===== src/rtl/img_rsz_blk_comp_arb_pkg.sv =====
// Shared image-resizer package: frame/block geometry defaults, index-width helper,
// and the enums used by the Compute-stage block arbiter.
package img_rsz_blk_comp_arb_pkg;

  localparam int unsigned RSZ_IMG_WIDTH_SIZE  = 64;
  localparam int unsigned RSZ_IMG_HEIGHT_SIZE = 64;
  localparam int unsigned RSZ_BLK_SIZE        = 8;

  localparam int unsigned BLK_X_NUM_DEF = RSZ_IMG_WIDTH_SIZE / RSZ_BLK_SIZE;
  localparam int unsigned BLK_Y_NUM_DEF = RSZ_IMG_HEIGHT_SIZE / RSZ_BLK_SIZE;

  // Index width for a range of n values, never narrower than one bit.
  function automatic int unsigned idx_w(input int unsigned n);
    return (n <= 1) ? 1 : $clog2(n);
  endfunction

  localparam int unsigned X_IDX_W_DEF = idx_w(BLK_X_NUM_DEF);
  localparam int unsigned Y_IDX_W_DEF = idx_w(BLK_Y_NUM_DEF);
  localparam int unsigned CNT_W_DEF   = $clog2(BLK_X_NUM_DEF * BLK_Y_NUM_DEF + 1);

  typedef enum logic {
    ARB_FIXED = 1'b0,
    ARB_RR    = 1'b1
  } arb_mode_e;

  typedef enum logic {
    ST_EMPTY = 1'b0,
    ST_HOLD  = 1'b1
  } arb_state_e;

endpackage


===== src/rtl/img_rsz_blk_comp_arb_rr_pick.sv =====
// img_rsz_rr_pick: priority picker over a linear eligibility vector. Searches upward
// from i_start, wrapping past TOTAL-1 to 0, and returns the first set position.
//   i_elig  : eligibility, bit L = linear block index L
//   i_start : first position searched (must be < TOTAL)
//   o_found : any bit of i_elig set
//   o_l     : picked linear index (0 when nothing found)
module img_rsz_rr_pick #(
  parameter int unsigned TOTAL = 64,
  parameter int unsigned L_W   = 6
) (
  input  logic [TOTAL-1:0] i_elig,
  input  logic [L_W-1:0]   i_start,
  output logic             o_found,
  output logic [L_W-1:0]   o_l
);

  int unsigned      v_idx;
  logic [TOTAL-1:0] v_bits;

  always_comb begin
    o_found = 1'b0;
    o_l     = '0;
    v_idx   = 0;
    v_bits  = '0;
    for (int unsigned k = 0; k < TOTAL; k++) begin
      v_idx = 32'(i_start) + k;
      if (v_idx >= TOTAL) v_idx = v_idx - TOTAL;
      v_bits = i_elig >> v_idx;
      if (!o_found && v_bits[0]) begin
        o_found = 1'b1;
        o_l     = L_W'(v_idx);
      end
    end
  end

endmodule


===== src/rtl/img_rsz_blk_comp_arb.sv =====
// img_rsz_blk_comp_arb: picks one block whose accumulator is complete and offers its
// (x,y) index to Compute on a registered valid/ready channel; on acceptance pulses a
// one-hot flush back to the block buffer and counts blocks per frame.
//   i_clk, i_rst_n (async, active low), i_flush (synchronous frame restart)
//   i_blk_is_enough  : per-block completion flags, one packed row per y
//   o_comp_blk_x/y_msk, o_comp_blk_en : one-hot flush of the accepted block
//   o_comp_blk_x/y_idx, o_comp_blk_vld, i_comp_blk_rdy : Compute channel
//   o_blk_cnt, o_frame_done : accepted-block count and end-of-frame pulse
module img_rsz_blk_comp_arb
  import img_rsz_blk_comp_arb_pkg::*;
#(
  parameter int unsigned BLK_X_NUM = BLK_X_NUM_DEF,
  parameter int unsigned BLK_Y_NUM = BLK_Y_NUM_DEF,
  parameter arb_mode_e   ARB_MODE  = ARB_FIXED
) (
  input  logic                                       i_clk,
  input  logic                                       i_rst_n,
  input  logic                                       i_flush,
  input  logic [BLK_Y_NUM-1:0][BLK_X_NUM-1:0]        i_blk_is_enough,
  output logic [BLK_X_NUM-1:0]                       o_comp_blk_x_msk,
  output logic [BLK_Y_NUM-1:0]                       o_comp_blk_y_msk,
  output logic                                       o_comp_blk_en,
  output logic [idx_w(BLK_X_NUM)-1:0]                o_comp_blk_x_idx,
  output logic [idx_w(BLK_Y_NUM)-1:0]                o_comp_blk_y_idx,
  output logic                                       o_comp_blk_vld,
  input  logic                                       i_comp_blk_rdy,
  output logic [$clog2(BLK_X_NUM*BLK_Y_NUM+1)-1:0]   o_blk_cnt,
  output logic                                       o_frame_done
);

  localparam int unsigned TOTAL   = BLK_X_NUM * BLK_Y_NUM;
  localparam int unsigned X_IDX_W = idx_w(BLK_X_NUM);
  localparam int unsigned Y_IDX_W = idx_w(BLK_Y_NUM);
  localparam int unsigned L_W     = idx_w(TOTAL);
  localparam int unsigned CNT_W   = $clog2(TOTAL + 1);

  arb_state_e         r_state;
  logic [L_W-1:0]     r_l;
  logic [X_IDX_W-1:0] r_x;
  logic [Y_IDX_W-1:0] r_y;
  logic [L_W-1:0]     r_lptr;
  logic [CNT_W-1:0]   r_cnt;

  arb_state_e         w_state_nxt;
  logic               w_load;
  logic               w_vld;
  logic               w_hs;
  logic               w_last;
  logic [TOTAL-1:0]   w_flat;
  logic [TOTAL-1:0]   w_held_oh;
  logic [TOTAL-1:0]   w_elig;
  logic [L_W-1:0]     w_ptr;
  logic [L_W-1:0]     w_start;
  logic [L_W-1:0]     w_pick_start;
  logic               w_found;
  logic [L_W-1:0]     w_pick_l;
  logic [X_IDX_W-1:0] w_pick_x;
  logic [Y_IDX_W-1:0] w_pick_y;

  // Row-major packing makes bit L of the flat vector block (L % X, L / X).
  assign w_flat    = i_blk_is_enough;
  assign w_vld     = (r_state == ST_HOLD);
  assign w_hs      = w_vld & i_comp_blk_rdy;
  assign w_last    = (r_cnt == CNT_W'(TOTAL - 1));
  // The held block stays excluded even though its flag clears only at the accept edge.
  assign w_held_oh = w_vld ? (TOTAL'(1) << r_l) : '0;
  assign w_elig    = w_flat & ~w_held_oh;

  // On a handshake the pointer advances past the block being accepted this cycle.
  assign w_ptr        = w_hs ? r_l : r_lptr;
  assign w_start      = (w_ptr == L_W'(TOTAL - 1)) ? '0 : w_ptr + 1'b1;
  assign w_pick_start = (ARB_MODE == ARB_RR) ? w_start : '0;

  img_rsz_rr_pick #(
    .TOTAL (TOTAL),
    .L_W   (L_W)
  ) u_pick (
    .i_elig  (w_elig),
    .i_start (w_pick_start),
    .o_found (w_found),
    .o_l     (w_pick_l)
  );

  assign w_pick_x = X_IDX_W'(32'(w_pick_l) % BLK_X_NUM);
  assign w_pick_y = Y_IDX_W'(32'(w_pick_l) / BLK_X_NUM);

  always_comb begin
    w_state_nxt = r_state;
    w_load      = 1'b0;
    unique case (r_state)
      ST_EMPTY: begin
        if (w_found) begin
          w_load      = 1'b1;
          w_state_nxt = ST_HOLD;
        end
      end
      ST_HOLD: begin
        if (w_hs) begin
          if (w_found) w_load      = 1'b1;
          else         w_state_nxt = ST_EMPTY;
        end
      end
      default: w_state_nxt = ST_EMPTY;
    endcase
    if (i_flush) begin
      w_state_nxt = ST_EMPTY;
      w_load      = 1'b0;
    end
  end

  always_ff @(posedge i_clk or negedge i_rst_n) begin
    if (!i_rst_n) begin
      r_state <= ST_EMPTY;
      r_l     <= '0;
      r_x     <= '0;
      r_y     <= '0;
      r_lptr  <= L_W'(TOTAL - 1);
      r_cnt   <= '0;
    end else begin
      r_state <= w_state_nxt;
      if (w_load) begin
        r_l <= w_pick_l;
        r_x <= w_pick_x;
        r_y <= w_pick_y;
      end
      if (i_flush)   r_lptr <= L_W'(TOTAL - 1);
      else if (w_hs) r_lptr <= r_l;
      if (i_flush)   r_cnt <= '0;
      else if (w_hs) r_cnt <= w_last ? '0 : r_cnt + 1'b1;
    end
  end

  assign o_comp_blk_vld   = w_vld;
  assign o_comp_blk_x_idx = r_x;
  assign o_comp_blk_y_idx = r_y;
  assign o_comp_blk_en    = w_hs;
  assign o_comp_blk_x_msk = w_hs ? (BLK_X_NUM'(1) << r_x) : '0;
  assign o_comp_blk_y_msk = w_hs ? (BLK_Y_NUM'(1) << r_y) : '0;
  assign o_blk_cnt        = r_cnt;
  assign o_frame_done     = w_hs & w_last & ~i_flush;

endmodule


===== config.mk =====
export PLATFORM = asap7
export DESIGN_NAME = img_rsz_blk_comp_arb
export DESIGN_NICKNAME = d
export VERILOG_FILES = /design/src/rtl/img_rsz_blk_comp_arb_pkg.sv /design/src/rtl/img_rsz_blk_comp_arb_rr_pick.sv /design/src/rtl/img_rsz_blk_comp_arb.sv
export SDC_FILE = /design/constraint.sdc
export NUM_CORES = 1
export LEC_CHECK = 0
export BUFFER_PORTS_ARGS = -buffer_cell BUFx3_ASAP7_75t_R
export CAP_MARGIN = 15
export CORE_MARGIN = 1
export CORE_UTILIZATION = 58
export CORNER = BC
export CTS_CLUSTER_DIAMETER = 30
export CTS_CLUSTER_SIZE = 10
export DETAILED_ROUTE_END_ITERATION = 7
export PLACE_DENSITY = 0.89
export SLEW_MARGIN = 20
export SYNTH_ARGS = -nofsm -noshare
export SYNTH_HDL_FRONTEND = slang
export SYNTH_SLANG_ARGS = --single-unit
export TNS_END_PERCENT = 50

===== constraint.sdc =====
# times in ps, capacitances in fF
create_clock -name i_clk -period 940 [get_ports i_clk]
set_input_delay 0 -clock i_clk [delete_from_list [all_inputs] [get_ports i_clk]]
set_output_delay 0 -clock i_clk [all_outputs]
set_load 3 [all_outputs]

# Word-level counts from Yosys, hierarchy flattened
# Cells that the tools add are included.
word_totals:
  wordCells: 284
  inputBits: 68
  reg_bits: 20
  out_inout_bits: 32
classes:
  mux: 140
  eq_ne: 1
  reduce_logical: 127
  add_sub_neg: 1
  n_shift: 3
  bitwise_logic: 7
op_table:
  columns: ["operator", "n"]
  rows:
  - ["$mux W6", 32]
  - ["$mux W5", 16]
  - ["$mux W1", 70]
  - ["$and A64 B64 Y64", 1]
  - ["$mux W64", 1]
  - ["$not A64 Y64", 1]
  - ["$shl A1 B6 Y64 const A", 1]
  - ["$logic_and A1 B1 Y1", 63]
  - ["$logic_not A1 Y1", 63]
  - ["$mux W4", 8]
  - ["$mux W7", 3]
  - ["$mux W8", 2]
  - ["$shl A1 B3 Y8 const A", 2]
  - ["$mux W3", 4]
  - ["$add A7 B1 Y7 const B", 1]
  - ["$eq A7 B6 Y1 const B", 1]
  - ["$mux W2", 2]
  - ["$pmux W1 S2", 2]
  - ["$and A1 B1 Y1", 3]
  - ["$not A1 Y1", 2]
  - ["$reduce_bool A2 Y1", 1]

# Logic depth before layout (Yosys ltp)
# Gate-level depths: netlist of the first run.
depth:
  ltp_word: 198
  ltp_mapped: 13
  mapped_depth_nobuf: 10

# Cells and area by module
# A second synthesis of the first run with hierarchy kept.
unflattened:
  cells_unflattened: 2061
  hier_area_um2: 211.745
modules_own_cells:
  columns: ["module", "instances", "area_per_inst_um2", "seq_area_each_um2", "cells_each"]
  rows:
  - ["img_rsz_rr_pick", 1, 190.838, 0.000, 1875]
  - ["img_rsz_blk_comp_arb", 1, 20.908, 5.307, 186]

# Least setup slack after synthesis of the first run
# Ideal clock, no wire load.
synth_path:
  path_type: "flip-flop to flip-flop"
  startpoint: "register r_l[4]"
  endpoint: "register r_l[4]"
  required_time_ps: 924.4
  synth_period_minus_slack_ps: 354.3
  path_slack_ps: 585.7
  t_arrival_ps: 338.7
  n_path_buf: 3
  path_stages_with_launch: 14
  path_cell_list: "DFFASRHQNx1 -> BUFx6f -> OR2x2 -> BUFx6f -> OR3x1 -> BUFx6f -> OA21x2 -> OR4x1 -> OR3x1 -> OR3x2 -> OR4x2 -> AND4x1 -> OA211x2 -> AOI22x1"
synth_between:
  elab_chain_len: 198
  word_cells_on_any_way: 246
  classes_between: "shift (1); mux (117); bitwise (2); reduce/logical (126)"
synth_lines:
  columns: ["element", "line_no", "rtl"]
  rows:
  - ["start: declaration", "img_rsz_blk_comp_arb.sv:38", "logic [L_W-1:0] r_l;"]
  - ["start signal: assignment", "img_rsz_blk_comp_arb.sv:122", "r_l <= w_pick_l;"]
  - ["$shl A1 B6 Y64 *", "img_rsz_blk_comp_arb.sv:66", "assign w_held_oh = w_vld ? (TOTAL'(1) << r_l) : '0;"]
  - ["$mux W64 *", "img_rsz_blk_comp_arb.sv:66", null]
  - ["$not A64 Y64 *", "img_rsz_blk_comp_arb.sv:67", "assign w_elig = w_flat & ~w_held_oh;"]
  - ["$and A64 B64 Y64 *", "img_rsz_blk_comp_arb.sv:67", null]
  - ["$mux W1", "img_rsz_blk_comp_arb_rr_pick.sv:29", "if (!o_found && v_bits[0]) begin"]
  - ["$logic_not A1 Y1", "img_rsz_blk_comp_arb_rr_pick.sv:29", null]
  - ["$logic_and A1 B1 Y1", "img_rsz_blk_comp_arb_rr_pick.sv:29", null]
  - ["$mux W1", "img_rsz_blk_comp_arb_rr_pick.sv:29", null]
  - ["[... 182 more ...]", null, null]
  - ["$mux W1", "img_rsz_blk_comp_arb_rr_pick.sv:29", null]
  - ["$logic_not A1 Y1", "img_rsz_blk_comp_arb_rr_pick.sv:29", null]
  - ["$logic_and A1 B1 Y1", "img_rsz_blk_comp_arb_rr_pick.sv:29", null]
  - ["$mux W1", "img_rsz_blk_comp_arb_rr_pick.sv:29", null]
  - ["$mux W1", "img_rsz_blk_comp_arb.sv:92, img_rsz_blk_comp_arb.sv:99", null]
  - ["$mux W1", "img_rsz_blk_comp_arb.sv:98", "if (w_hs) begin"]
  - ["$pmux W1 S2", "img_rsz_blk_comp_arb.sv:90", "unique case (r_state)"]
  - ["$mux W1", "img_rsz_blk_comp_arb.sv:105", "if (i_flush) begin"]
# Mark *: on every way between the ends. The rest lies on a longest branch, timed or not.
# A chain may end at the register's enable or synchronous reset.

# Worst setup path after layout of the first run
layout_path:
  startpoint: "register r_l[5]"
  endpoint: "register r_l[4]"
# The elaborated chain is that of the path after synthesis.

==> results by group, run 1 <==
Yosys
  • Synth Flop Type: DFFASRHQNx1
  • Main area contributors after synthesis: OA21x2, DFFASRHQNx1, OR3x1
  • Yosys reg bits: 14
  • Most frequent cell after synthesis: OA21x2
  • Syn_area_per_cell: between 0.1 and 0.15 um^2
  • Mapped cell area: 40.6 um^2
  • Top cells by count, synth: OA21x2, OR3x1, INVx1
  • Yosys top cell area share: 0.148
  • Ys Warns: 1
  • Cell type with the largest total area after synthesis: OA21x2
  • Seq/Total Area, Yosys: 0.131
  • Async set or reset register ratio after synthesis: 1.00
  • Yosys cell types: 34
  • Number of cells produced by synthesis: roughly 380

Clock tree
  • CTS HTree Levels: 1
  • Num Clock Sinks: 14
  • Clk buf depth: 2
  • Clock-pin transition on the worst setup and hold timing paths: 19 ps
  • CTS root buf: BUFx2
  • Clock latency at the later pin of the worst-skew pair: 31 ps
  • CTS tree: done
  • TritonCTS buffer count: 3

Worst setup path
  • Crit path top cell by count: OR4x1
  • CP Max Fanout: 11
  • Critical path buffers and inverters: 1
  • Critical Path Start Type: flip-flop
  • CP max-delay cell: DFFASRHQNx1
  • Worst EP required: approximately 960 ps
  • Worst path max stage delay: 71 ps
  • CP Capture Type: flip-flop
  • Critical-path cell list: INVx1, OR4x1, OA21x2, OR4x1, OR3x1, OR3x2, OR4x2, AND4x1, OA211x2, AOI22x1
  • Critical path class: reg -> reg
  • Worst path arrival time: 435 ps
  • CP top delay family: simple AND/OR/NAND/NOR gates

Timing
  • Tmin final: 417 ps
  • Final Cycle Share: 0.443
  • Fmax: 2.40 GHz
  • Setup violations, final: 0
  • Hold Fails Final Rpt: 0
  • Max transition margin: 0.695
  • Setup TNS: 0 ps
  • Slew Limit Fails: 0
  • Layout Skew: 0.589 ps
  • RSZ-0062 raised after global routing: no
  • Worst-Margin Slew: between 90 and 100 ps
  • Hold slack: 4.29 ps

Layout
  • Final Util: 0.748
  • Syn-to-layout area delta: 24.0%
  • Share of post-route cells with drive strength above 1: 0.462
  • # diodes: 0
  • Nets@finish: 553

Floorplan
  • I/O pin count: 100
  • Initial Utilization: 0.603
  • Die area: 108 um^2
  • Die width: 10.4 um
  • Rows: 30
  • Die H: 10.4 um
  • Core Region: 67.4 um^2

Placed design
  • Hpwl dp: 923 um
  • Count of input and output buffers: between 90 and 100
  • Routability cong.: 0.629

Pwr
  • Worst vdd ir: 624 uV
  • Cell leakage power: 30.1 nW
  • Design Power: 0.0900 mW
  • Pwr/cell area: between 1500 and 2000 nW/um^2

Routing
  • Drt first pass iters: 4
  • Routed Antenna Nets: 0
  • Final WL: 1170 um
  • Avg Vias per Cell: 7.90
  • DR WL/cell: 2.16 um
  • DRT iter0 DRCs: 110
  • Detailed-route DRC error count: 0
  • Via count: roughly 4300

Min path
  • Hold WC Path Type: in -> async

Global routing
  • GRT Total Usage: 0.129
  • Vias in the first global route: 3854
  • First-pass GRT wire length: 1820 um
  • Largest net degree at the start of global routing: 15
  • Overflow after GRT: 0

Outcome
  • Outcome: complete, no violations

Flow run
  • Max Cap Violations: 0
==> cells in the final DEF (no fill, tap or decap), types with 3 or more instances in the layout <==
cell / instances
BUFx3: 99
OA21x2: 59
OR3x1: 40
INVx1: 35
NOR2x1: 25
OR4x1: 23
OAI21x1: 23
NAND2x1: 21
OR2x2: 21
DFFASRHQNx1: 14
TIEHIx1: 14
AND3x1: 12
AND4x1: 11
AO21x1: 11
OR5x1: 10
BUFx2: 10
AOI21x1: 9
AND2x2: 7
AOI22x1: 7
OA211x2: 5
OA22x2: 5
OA33x2: 4
INVx3: 3
XNOR2x2: 3
==> per-layer routing <==
layer / wire length (um) / global-route usage / up-vias / share of wire
M7: 0 / 0 / - / 0
M6: 0 / 0 / 0 / 0
M5: 55 / 0.0383 / 0 / 0.047
M4: 170 / 0.0361 / 69 / 0.15
M3: 563 / 0.265 / 453 / 0.48
M2: 382 / 0.287 / 2166 / 0.33
M1: - / - / 1602 / -
==> timing repair <==
item	CTS	global route
setup buffers	0	0
resized for setup	0	0
hold buffers	7	0
endpoints found under the hold margin	20	0
==> worst paths after layout <==
path / startpoint / end / slack, ps / cells past startpoint
worst max-delay path: r_l[5] / r_l[4] / 523 / 10
worst min-delay path: i_rst_n / o_blk_cnt[5] / 4 / 4
worst max register to register: r_l[5] / r_l[4] / 523 / 10
worst min register to register: o_blk_cnt[6] / o_blk_cnt[6] / 52 / 2
max in group asynchronous: i_rst_n / r_l[1] / 922 / 4
min in group i_clk: i_comp_blk_rdy / o_blk_cnt[0] / 5 / 4
==> worst min-delay path, cell delays in order <==
cell,delay [ps]
BUFx2,10
BUFx2,12
BUFx3,11
BUFx2,27
==> cell type report <==
type | count | area [um^2]
clock buffers | 3 | 0.219
flip-flops and latches | 14 | 5.31
well taps | 60 | 1.75
inverters | 38 | 1.75
repair buffers | 106 | 9.17
multi-input cells | 308 | 31.6
tie cells | 14 | 0.612
fillers | 386 | 17.0
==> metrics by stage <==
step / instance area (um^2) / instances / worst slack [ps]
final: 50.4 / 543 / 523
after global routing: 50.4 / 543 / 517
after CTS: 50.4 / 543 / 531
after detailed placement: 49.7 / 533 / 532
after global placement: 49.7 / 533 / 540
after floorplan: 41.2 / 396 / 586
==> cell families after synthesis <==
logic type / count (synthesis) / share of synthesized area
xor gates and xnor gates: 3 / 0.0118
other: 1 / 0.00108
and+or+nand+nor: 176 / 0.404
buffers and inverters: 60 / 0.0915
DFF: 14 / 0.131
AOI/OAI and AO/OA: 129 / 0.361
==> power breakdown <==
part / switching [mW] / total, mW / internal, mW
sequential: 0.00442 / 0.0214 / 0.0170
clock: 0.00714 / 0.0115 / 0.00434
combinational: 0.0312 / 0.0571 / 0.0259
total: 0.0428 / 0.0900 / 0.0472
==> state kept, by name, summed over array words and instances (netlist names) <==
signal	cells
o_blk_cnt	7
o_comp_blk_vld	1
r_l	6
Power figures use the tool's default switching activity.
==> run 2, diff against run 1 <==
--- a/config.mk
+++ b/config.mk
@@ -5,15 +5,16 @@
 export SDC_FILE = /design/constraint.sdc
 export NUM_CORES = 1
 export LEC_CHECK = 0
+export ABC_AREA = 1
 export BUFFER_PORTS_ARGS = -buffer_cell BUFx3_ASAP7_75t_R
 export CAP_MARGIN = 15
 export CORE_MARGIN = 1
-export CORE_UTILIZATION = 58
+export CORE_UTILIZATION = 56
 export CORNER = BC
 export CTS_CLUSTER_DIAMETER = 30
 export CTS_CLUSTER_SIZE = 10
 export DETAILED_ROUTE_END_ITERATION = 7
-export PLACE_DENSITY = 0.89
+export PLACE_DENSITY = 0.84
 export SLEW_MARGIN = 20
 export SYNTH_ARGS = -nofsm -noshare
 export SYNTH_HDL_FRONTEND = slang
==> constraint.sdc (replaced) <==
# times in ps, capacitances in fF
create_clock -name i_clk -period 435 [get_ports i_clk]
set_input_delay 0 -clock i_clk [delete_from_list [all_inputs] [get_ports i_clk]]
set_output_delay 0 -clock i_clk [all_outputs]
set_load 3 [all_outputs]
==> results by group, run 2 <==
Clock tree
  • Clock latency at the later pin of the worst-skew pair: 32 ps
  • Clock-pin transition on the worst setup and hold timing paths: 20 ps
  • TritonCTS buffer count: 3
  • CTS HTree Levels: 1
  • Clk buf depth: 2
  • CTS tree: done
  • CTS root buf: BUFx2
  • Num Clock Sinks: 14

Floorplan
  • Die width: 11.5 um
  • I/O pin count: 100
  • Initial Utilization: 0.581
  • Core Region: 86.8 um^2
  • Die area: around 130 um^2
  • Die H: 11.5 um
  • Rows: 34

Yosys
  • Syn_area_per_cell: 0.109 um^2
  • Seq/Total Area, Yosys: 0.105
  • Cell type with the largest total area after synthesis: DFFASRHQNx1
  • Yosys cell types: 43
  • Mapped cell area: 50.4 um^2
  • Async set or reset register ratio after synthesis: 1.00
  • Synth Flop Type: DFFASRHQNx1
  • Number of cells produced by synthesis: 462
  • Main area contributors after synthesis: DFFASRHQNx1, INVx1, OA21x2
  • Top cells by count, synth: INVx1, OA21x2, AND3x1
  • Ys Warns: 1
  • Most frequent cell after synthesis: INVx1
  • Yosys reg bits: 14
  • Yosys top cell area share: 0.105

Routing
  • Drt first pass iters: 4
  • Avg Vias per Cell: 6.97
  • DR WL/cell: 2.16 um
  • Detailed-route DRC error count: 0
  • DRT iter0 DRCs: 96
  • Via count: 5255
  • Routed Antenna Nets: 0
  • Final WL: 1630 um

Timing
  • Max transition margin: 0.749
  • Final Cycle Share: 1.27
  • Setup violations, final: 7
  • Worst-Margin Slew: 80.4 ps
  • Hold slack: 3.32 ps
  • RSZ-0062 raised after global routing: yes
  • Fmax: 1.81 GHz
  • Tmin final: 551 ps
  • Setup WS post-layout: -116 ps
  • Layout Skew: 2.57 ps
  • Hold Fails Final Rpt: 0
  • Slew Limit Fails: 0

Pwr
  • Worst vdd ir: 1510 uV
  • Cell leakage power: 51.0 nW
  • Pwr/cell area: 3560 nW/um^2

Layout
  • Share of post-route cells with drive strength above 1: 0.531
  • Number of flip-flops in the largest register: 7
  • # diodes: 0
  • Final Util: 0.830
  • Nets@finish: 755
  • Commonest cells after routing, fill and taps aside: BUFx3, INVx1, OA21x2
  • Syn-to-layout area delta: 42.9%
  • Most common cell after layout, fill and taps aside: BUFx3

Placed design
  • Dpl ws: -121 ps
  • Hpwl dp: ~1300 um
  • Routability cong.: 0.626
  • Count of input and output buffers: 99

Min path
  • Hold WC Path Type: in -> async

Global routing
  • First-pass GRT wire length: 2420 um
  • Overflow after GRT: 0
  • GRT Total Usage: 0.140
  • Vias in the first global route: 4901
  • Largest net degree at the start of global routing: 25

Outcome
  • Failing checks: setup timing
  • Outcome: complete, but fails checks

Worst setup path
  • Critical path class: reg -> reg
  • CP max-delay cell: DFFASRHQNx1
  • Critical Path Start Type: flip-flop
  • Worst path max stage delay: ~60 ps
  • Flop-to-flop setup slack: -116 ps
  • CP Max Fanout: 7
  • Worst path arrival time: 582 ps
  • CP Capture Type: flip-flop
  • Worst EP required: roughly 470 ps

Flow run
  • Max Cap Violations: 0
-- run 2: changes by cell type in the layout (fill, tap and decap cells not counted), moves of 17 or more --
| cell | delta |
|---|---|
| AND2x2 | +23 |
| AND3x1 | +27 |
| BUFx3 | +100 |
| INVx1 | +68 |
| NAND2x2 | +17 |
| OR2x2 | -19 |
| OR3x1 | -38 |
| OR4x1 | -21 |
-- run 2: layout make-up --
cell class	count	area, um^2
clock buffers	4	0.394
fillers	384	14.7
inverters	109	5.00
multi-input cells	325	38.8
flip-flops and latches	14	5.31
well taps	68	1.98
tie cells	14	0.612
repair buffers	220	19.9
-- run 2: worst paths after layout --
kind,startpoint,endpoint,depth (start not counted)
setup / recovery,r_l[4],r_l[1],31
hold / removal,i_rst_n,r_l[2],4
setup reg to reg,r_l[4],r_l[1],31
hold reg to reg,o_blk_cnt[3],o_blk_cnt[3],2
max in group asynchronous,i_rst_n,o_blk_cnt[0],4
min in group i_clk,i_blk_is_enough[62],r_l[5],5
-- run 2: what timing repair did --
action | CTS | global route
hold buffers | 8 | 0
endpoints found under the hold margin | 21 | 0
resized for setup | 8 | 5
pin swaps | 11 | 12
endpoints found under the setup margin | 7 | 7
setup buffers | 15 | 7
cloned | 1 | 0
-- run 2: power by group --
group / switching [mW] / internal, mW / total (mW)
clock: 0.0167 / 0.0196 / 0.0363
sequential: 0.00290 / 0.0349 / 0.0378
combinational: 0.0974 / 0.0846 / 0.182
total: 0.117 / 0.139 / 0.256
-- run 2: layer usage --
layer	GRT usage	vias to the layer above	wire length [um]
M5	0.0165	0	54
M7	0	-	0
M2	0.308	2700	499
M4	0.0355	68	233
M6	0	0	0
M3	0.310	535	840
M1	-	1952	-
-- run 2: per-stage QoR --
stage,power (mW),area [um^2],setup TNS [ps],cells
after detailed placement,0.203,68.0,-807,719
after CTS,0.249,71.1,-702,747
after floorplan,0.146,51.0,-887,475
after global routing,0.261,72.0,-967,754
final,0.256,72.0,-802,754
after global placement,0.200,68.0,-693,719
-- run 2: cell families after synthesis --
family / share of synthesized area
buffers and inverters: 0.138
xor gates and xnor gates: 0.00318
DFF: 0.105
and+or+nand+nor: 0.495
AOI/OAI and AO/OA: 0.257
other: 0.000868
-- run 2: critical path, delay by kind of cell, from the launching register on --
kind                   cells  cell delay, ps
flip-flops                 1              60
AND/OR/NAND/NOR           26             403
AO/OA/AOI/OAI              3              38
buffers and inverters      2              35
==> run 3, diff against run 2 <==
--- a/config.mk
+++ b/config.mk
@@ -15,6 +15,7 @@
 export CTS_CLUSTER_SIZE = 10
 export DETAILED_ROUTE_END_ITERATION = 7
 export PLACE_DENSITY = 0.84
+export SKIP_CTS_REPAIR_TIMING = 1
 export SLEW_MARGIN = 20
 export SYNTH_ARGS = -nofsm -noshare
 export SYNTH_HDL_FRONTEND = slang
==> results by group, run 3 (synthesis gave the netlist of run 2 again) <==
Outcome
  • Outcome: complete, but fails checks
  • Failing checks: setup timing

Timing
  • Worst-Margin Slew: 78.8 ps
  • Setup WS post-layout: -117 ps
  • Fmax: 1.81 GHz
  • Max transition margin: 0.754
  • Setup violations, final: 7
  • Hold Fails Final Rpt: 0
  • Layout Skew: roughly 2.3 ps
  • Tmin final: approximately 550 ps
  • Final Cycle Share: 1.27
  • Setup TNS: -790 ps
  • RSZ-0062 raised after global routing: yes
  • Slew Limit Fails: 0

Worst setup path
  • Critical Path Start Type: flip-flop
  • CP Max Fanout: 4
  • Worst path max stage delay: 60 ps
  • CP max-delay cell: DFFASRHQNx1
  • Critical path class: reg -> reg
  • Worst path arrival time: 583 ps
  • CP Capture Type: flip-flop
  • R2R depth: 31
  • Crit path top cell by count: NOR3x2
  • Worst EP required: between 400 and 500 ps

Floorplan
  • I/O pin count: 100
  • Die width: 11.5 um
  • Initial Utilization: 0.581
  • Die area: 132 um^2
  • Core Region: 86.8 um^2
  • Rows: 34
  • Die H: 11.5 um

Pwr
  • Pwr/cell area: ~3600 nW/um^2
  • Worst vdd ir: approximately 1500 uV
  • Net Sw Frac: 0.457
  • Cell leakage power: 50.1 nW
  • P_int: 0.137 mW
  • Clk pwr share: 0.144
  • Combinational power share: 0.706
  • Flop pwr share: 0.149
  • NetSw: 0.116 mW

Routing
  • Drt first pass iters: 4
  • Final WL: 1580 um
  • Via count: 5159
  • DR WL/cell: 2.11 um
  • M4 WL: 213 um
  • Detailed-route DRC error count: 0
  • DRT iter0 DRCs: 103
  • WL M2: between 500 and 600 um
  • Routed Antenna Nets: 0
  • Avg Vias per Cell: 6.88
  • M3 Wirelength: 819 um

Clock tree
  • Clock-pin transition on the worst setup and hold timing paths: 20 ps
  • TritonCTS buffer count: 3
  • CTS root buf: BUFx2
  • Clk buf depth: 2
  • Clock latency at the later pin of the worst-skew pair: 33 ps
  • CTS HTree Levels: 1
  • CTS tree: done
  • Num Clock Sinks: 14

Global routing
  • Vias in the first global route: 4683
  • Largest net degree at the start of global routing: 25
  • GRT Total Usage: 0.128
  • First-pass GRT wire length: 2230 um
  • Overflow after GRT: 0

Flow run
  • Max Cap Violations: 0

Layout
  • Nets@finish: 751
  • # diodes: 0
  • Final instance area: 71.3 um^2
  • Commonest cells after routing, fill and taps aside: BUFx3, INVx1, OA21x2
  • Number of flip-flops in the largest register: 7
  • Syn-to-layout area delta: 41.4%
  • Final Util: 0.822
  • Most common cell after layout, fill and taps aside: BUFx3
  • Share of post-route cells with drive strength above 1: 0.522

Placed design
  • Placed cell area: around 68 um^2
  • Count of input and output buffers: 99
  • Hpwl dp: 1270 um
  • Routability cong.: roughly 0.63
  • Dpl ws: -121 ps

Min path
  • Hold WC Path Type: in -> async
## run 3: cell types whose count changed in the layout (fill, tap and decap cells not counted)
cell / before / now
NAND2x1: 25 / 29
BUFx6f: 13 / 10
NAND2x2: 17 / 13
BUFx3: 199 / 198
## run 3: critical path: cells and delay by family, from the launching register on
family / cells / cell delay, ps
simple gates: 27 / 415
flops: 1 / 60
buf+inv: 2 / 34
compound gates: 2 / 30
## run 3: per-layer routing
| layer | share of wire | up-vias | GRT usage |
|---|---|---|---|
| M1 | - | 1942 | - |
| M2 | 0.32 | 2701 | 0.292 |
| M3 | 0.52 | 461 | 0.277 |
| M4 | 0.13 | 55 | 0.0295 |
| M5 | 0.028 | 0 | 0.0183 |
| M6 | 0 | 0 | 0 |
| M7 | 0 | - | 0 |
## run 3: path summary, 6_finish.rpt
path / startpoint / endpoint / slack, ps
worst max-delay path: r_l[4] / r_l[2] / -117
worst min-delay path: i_rst_n / r_l[3] / 3
worst max register to register: r_l[4] / r_l[2] / -117
worst min register to register: o_blk_cnt[3] / o_blk_cnt[3] / 53
max in group asynchronous: i_rst_n / o_comp_blk_vld / 420
min in group i_clk: i_blk_is_enough[62] / r_l[5] / 4
## run 3: area by class of cell
type                       count  area, um^2
clock buffer                   4       0.394
fill                         397        15.5
inverter                     109        5.00
multi-input combinational    325        38.6
sequential                    14        5.31
tap                           68        1.98
tie                           14       0.612
timing repair buffer         216        19.4
## run 3: power by group through the flow
| stage | Clock, mW | Sequential (mW) | Combinational (mW) |
|---|---|---|---|
| 3_5_place_dp | 0 | 0.0390 | 0.163 |
| 6_report | 0.0365 | 0.0378 | 0.179 |
| 5_1_grt | 0.0376 | 0.0378 | 0.184 |
| 2_1_floorplan | 0 | 0.0396 | 0.107 |
| 4_1_cts | 0.0356 | 0.0382 | 0.164 |
| 3_3_place_gp | 0 | 0.0389 | 0.161 |
## run 3: stage by stage
step | hold WS (ps) | std cells | power (mW)
floorplan | -16.9 | 475 | 0.146
global placement | 4.35 | 719 | 0.200
detailed placement | 4.35 | 719 | 0.203
CTS | -35.3 | 723 | 0.238
global route | 3.19 | 750 | 0.259
finish | 2.65 | 750 | 0.253
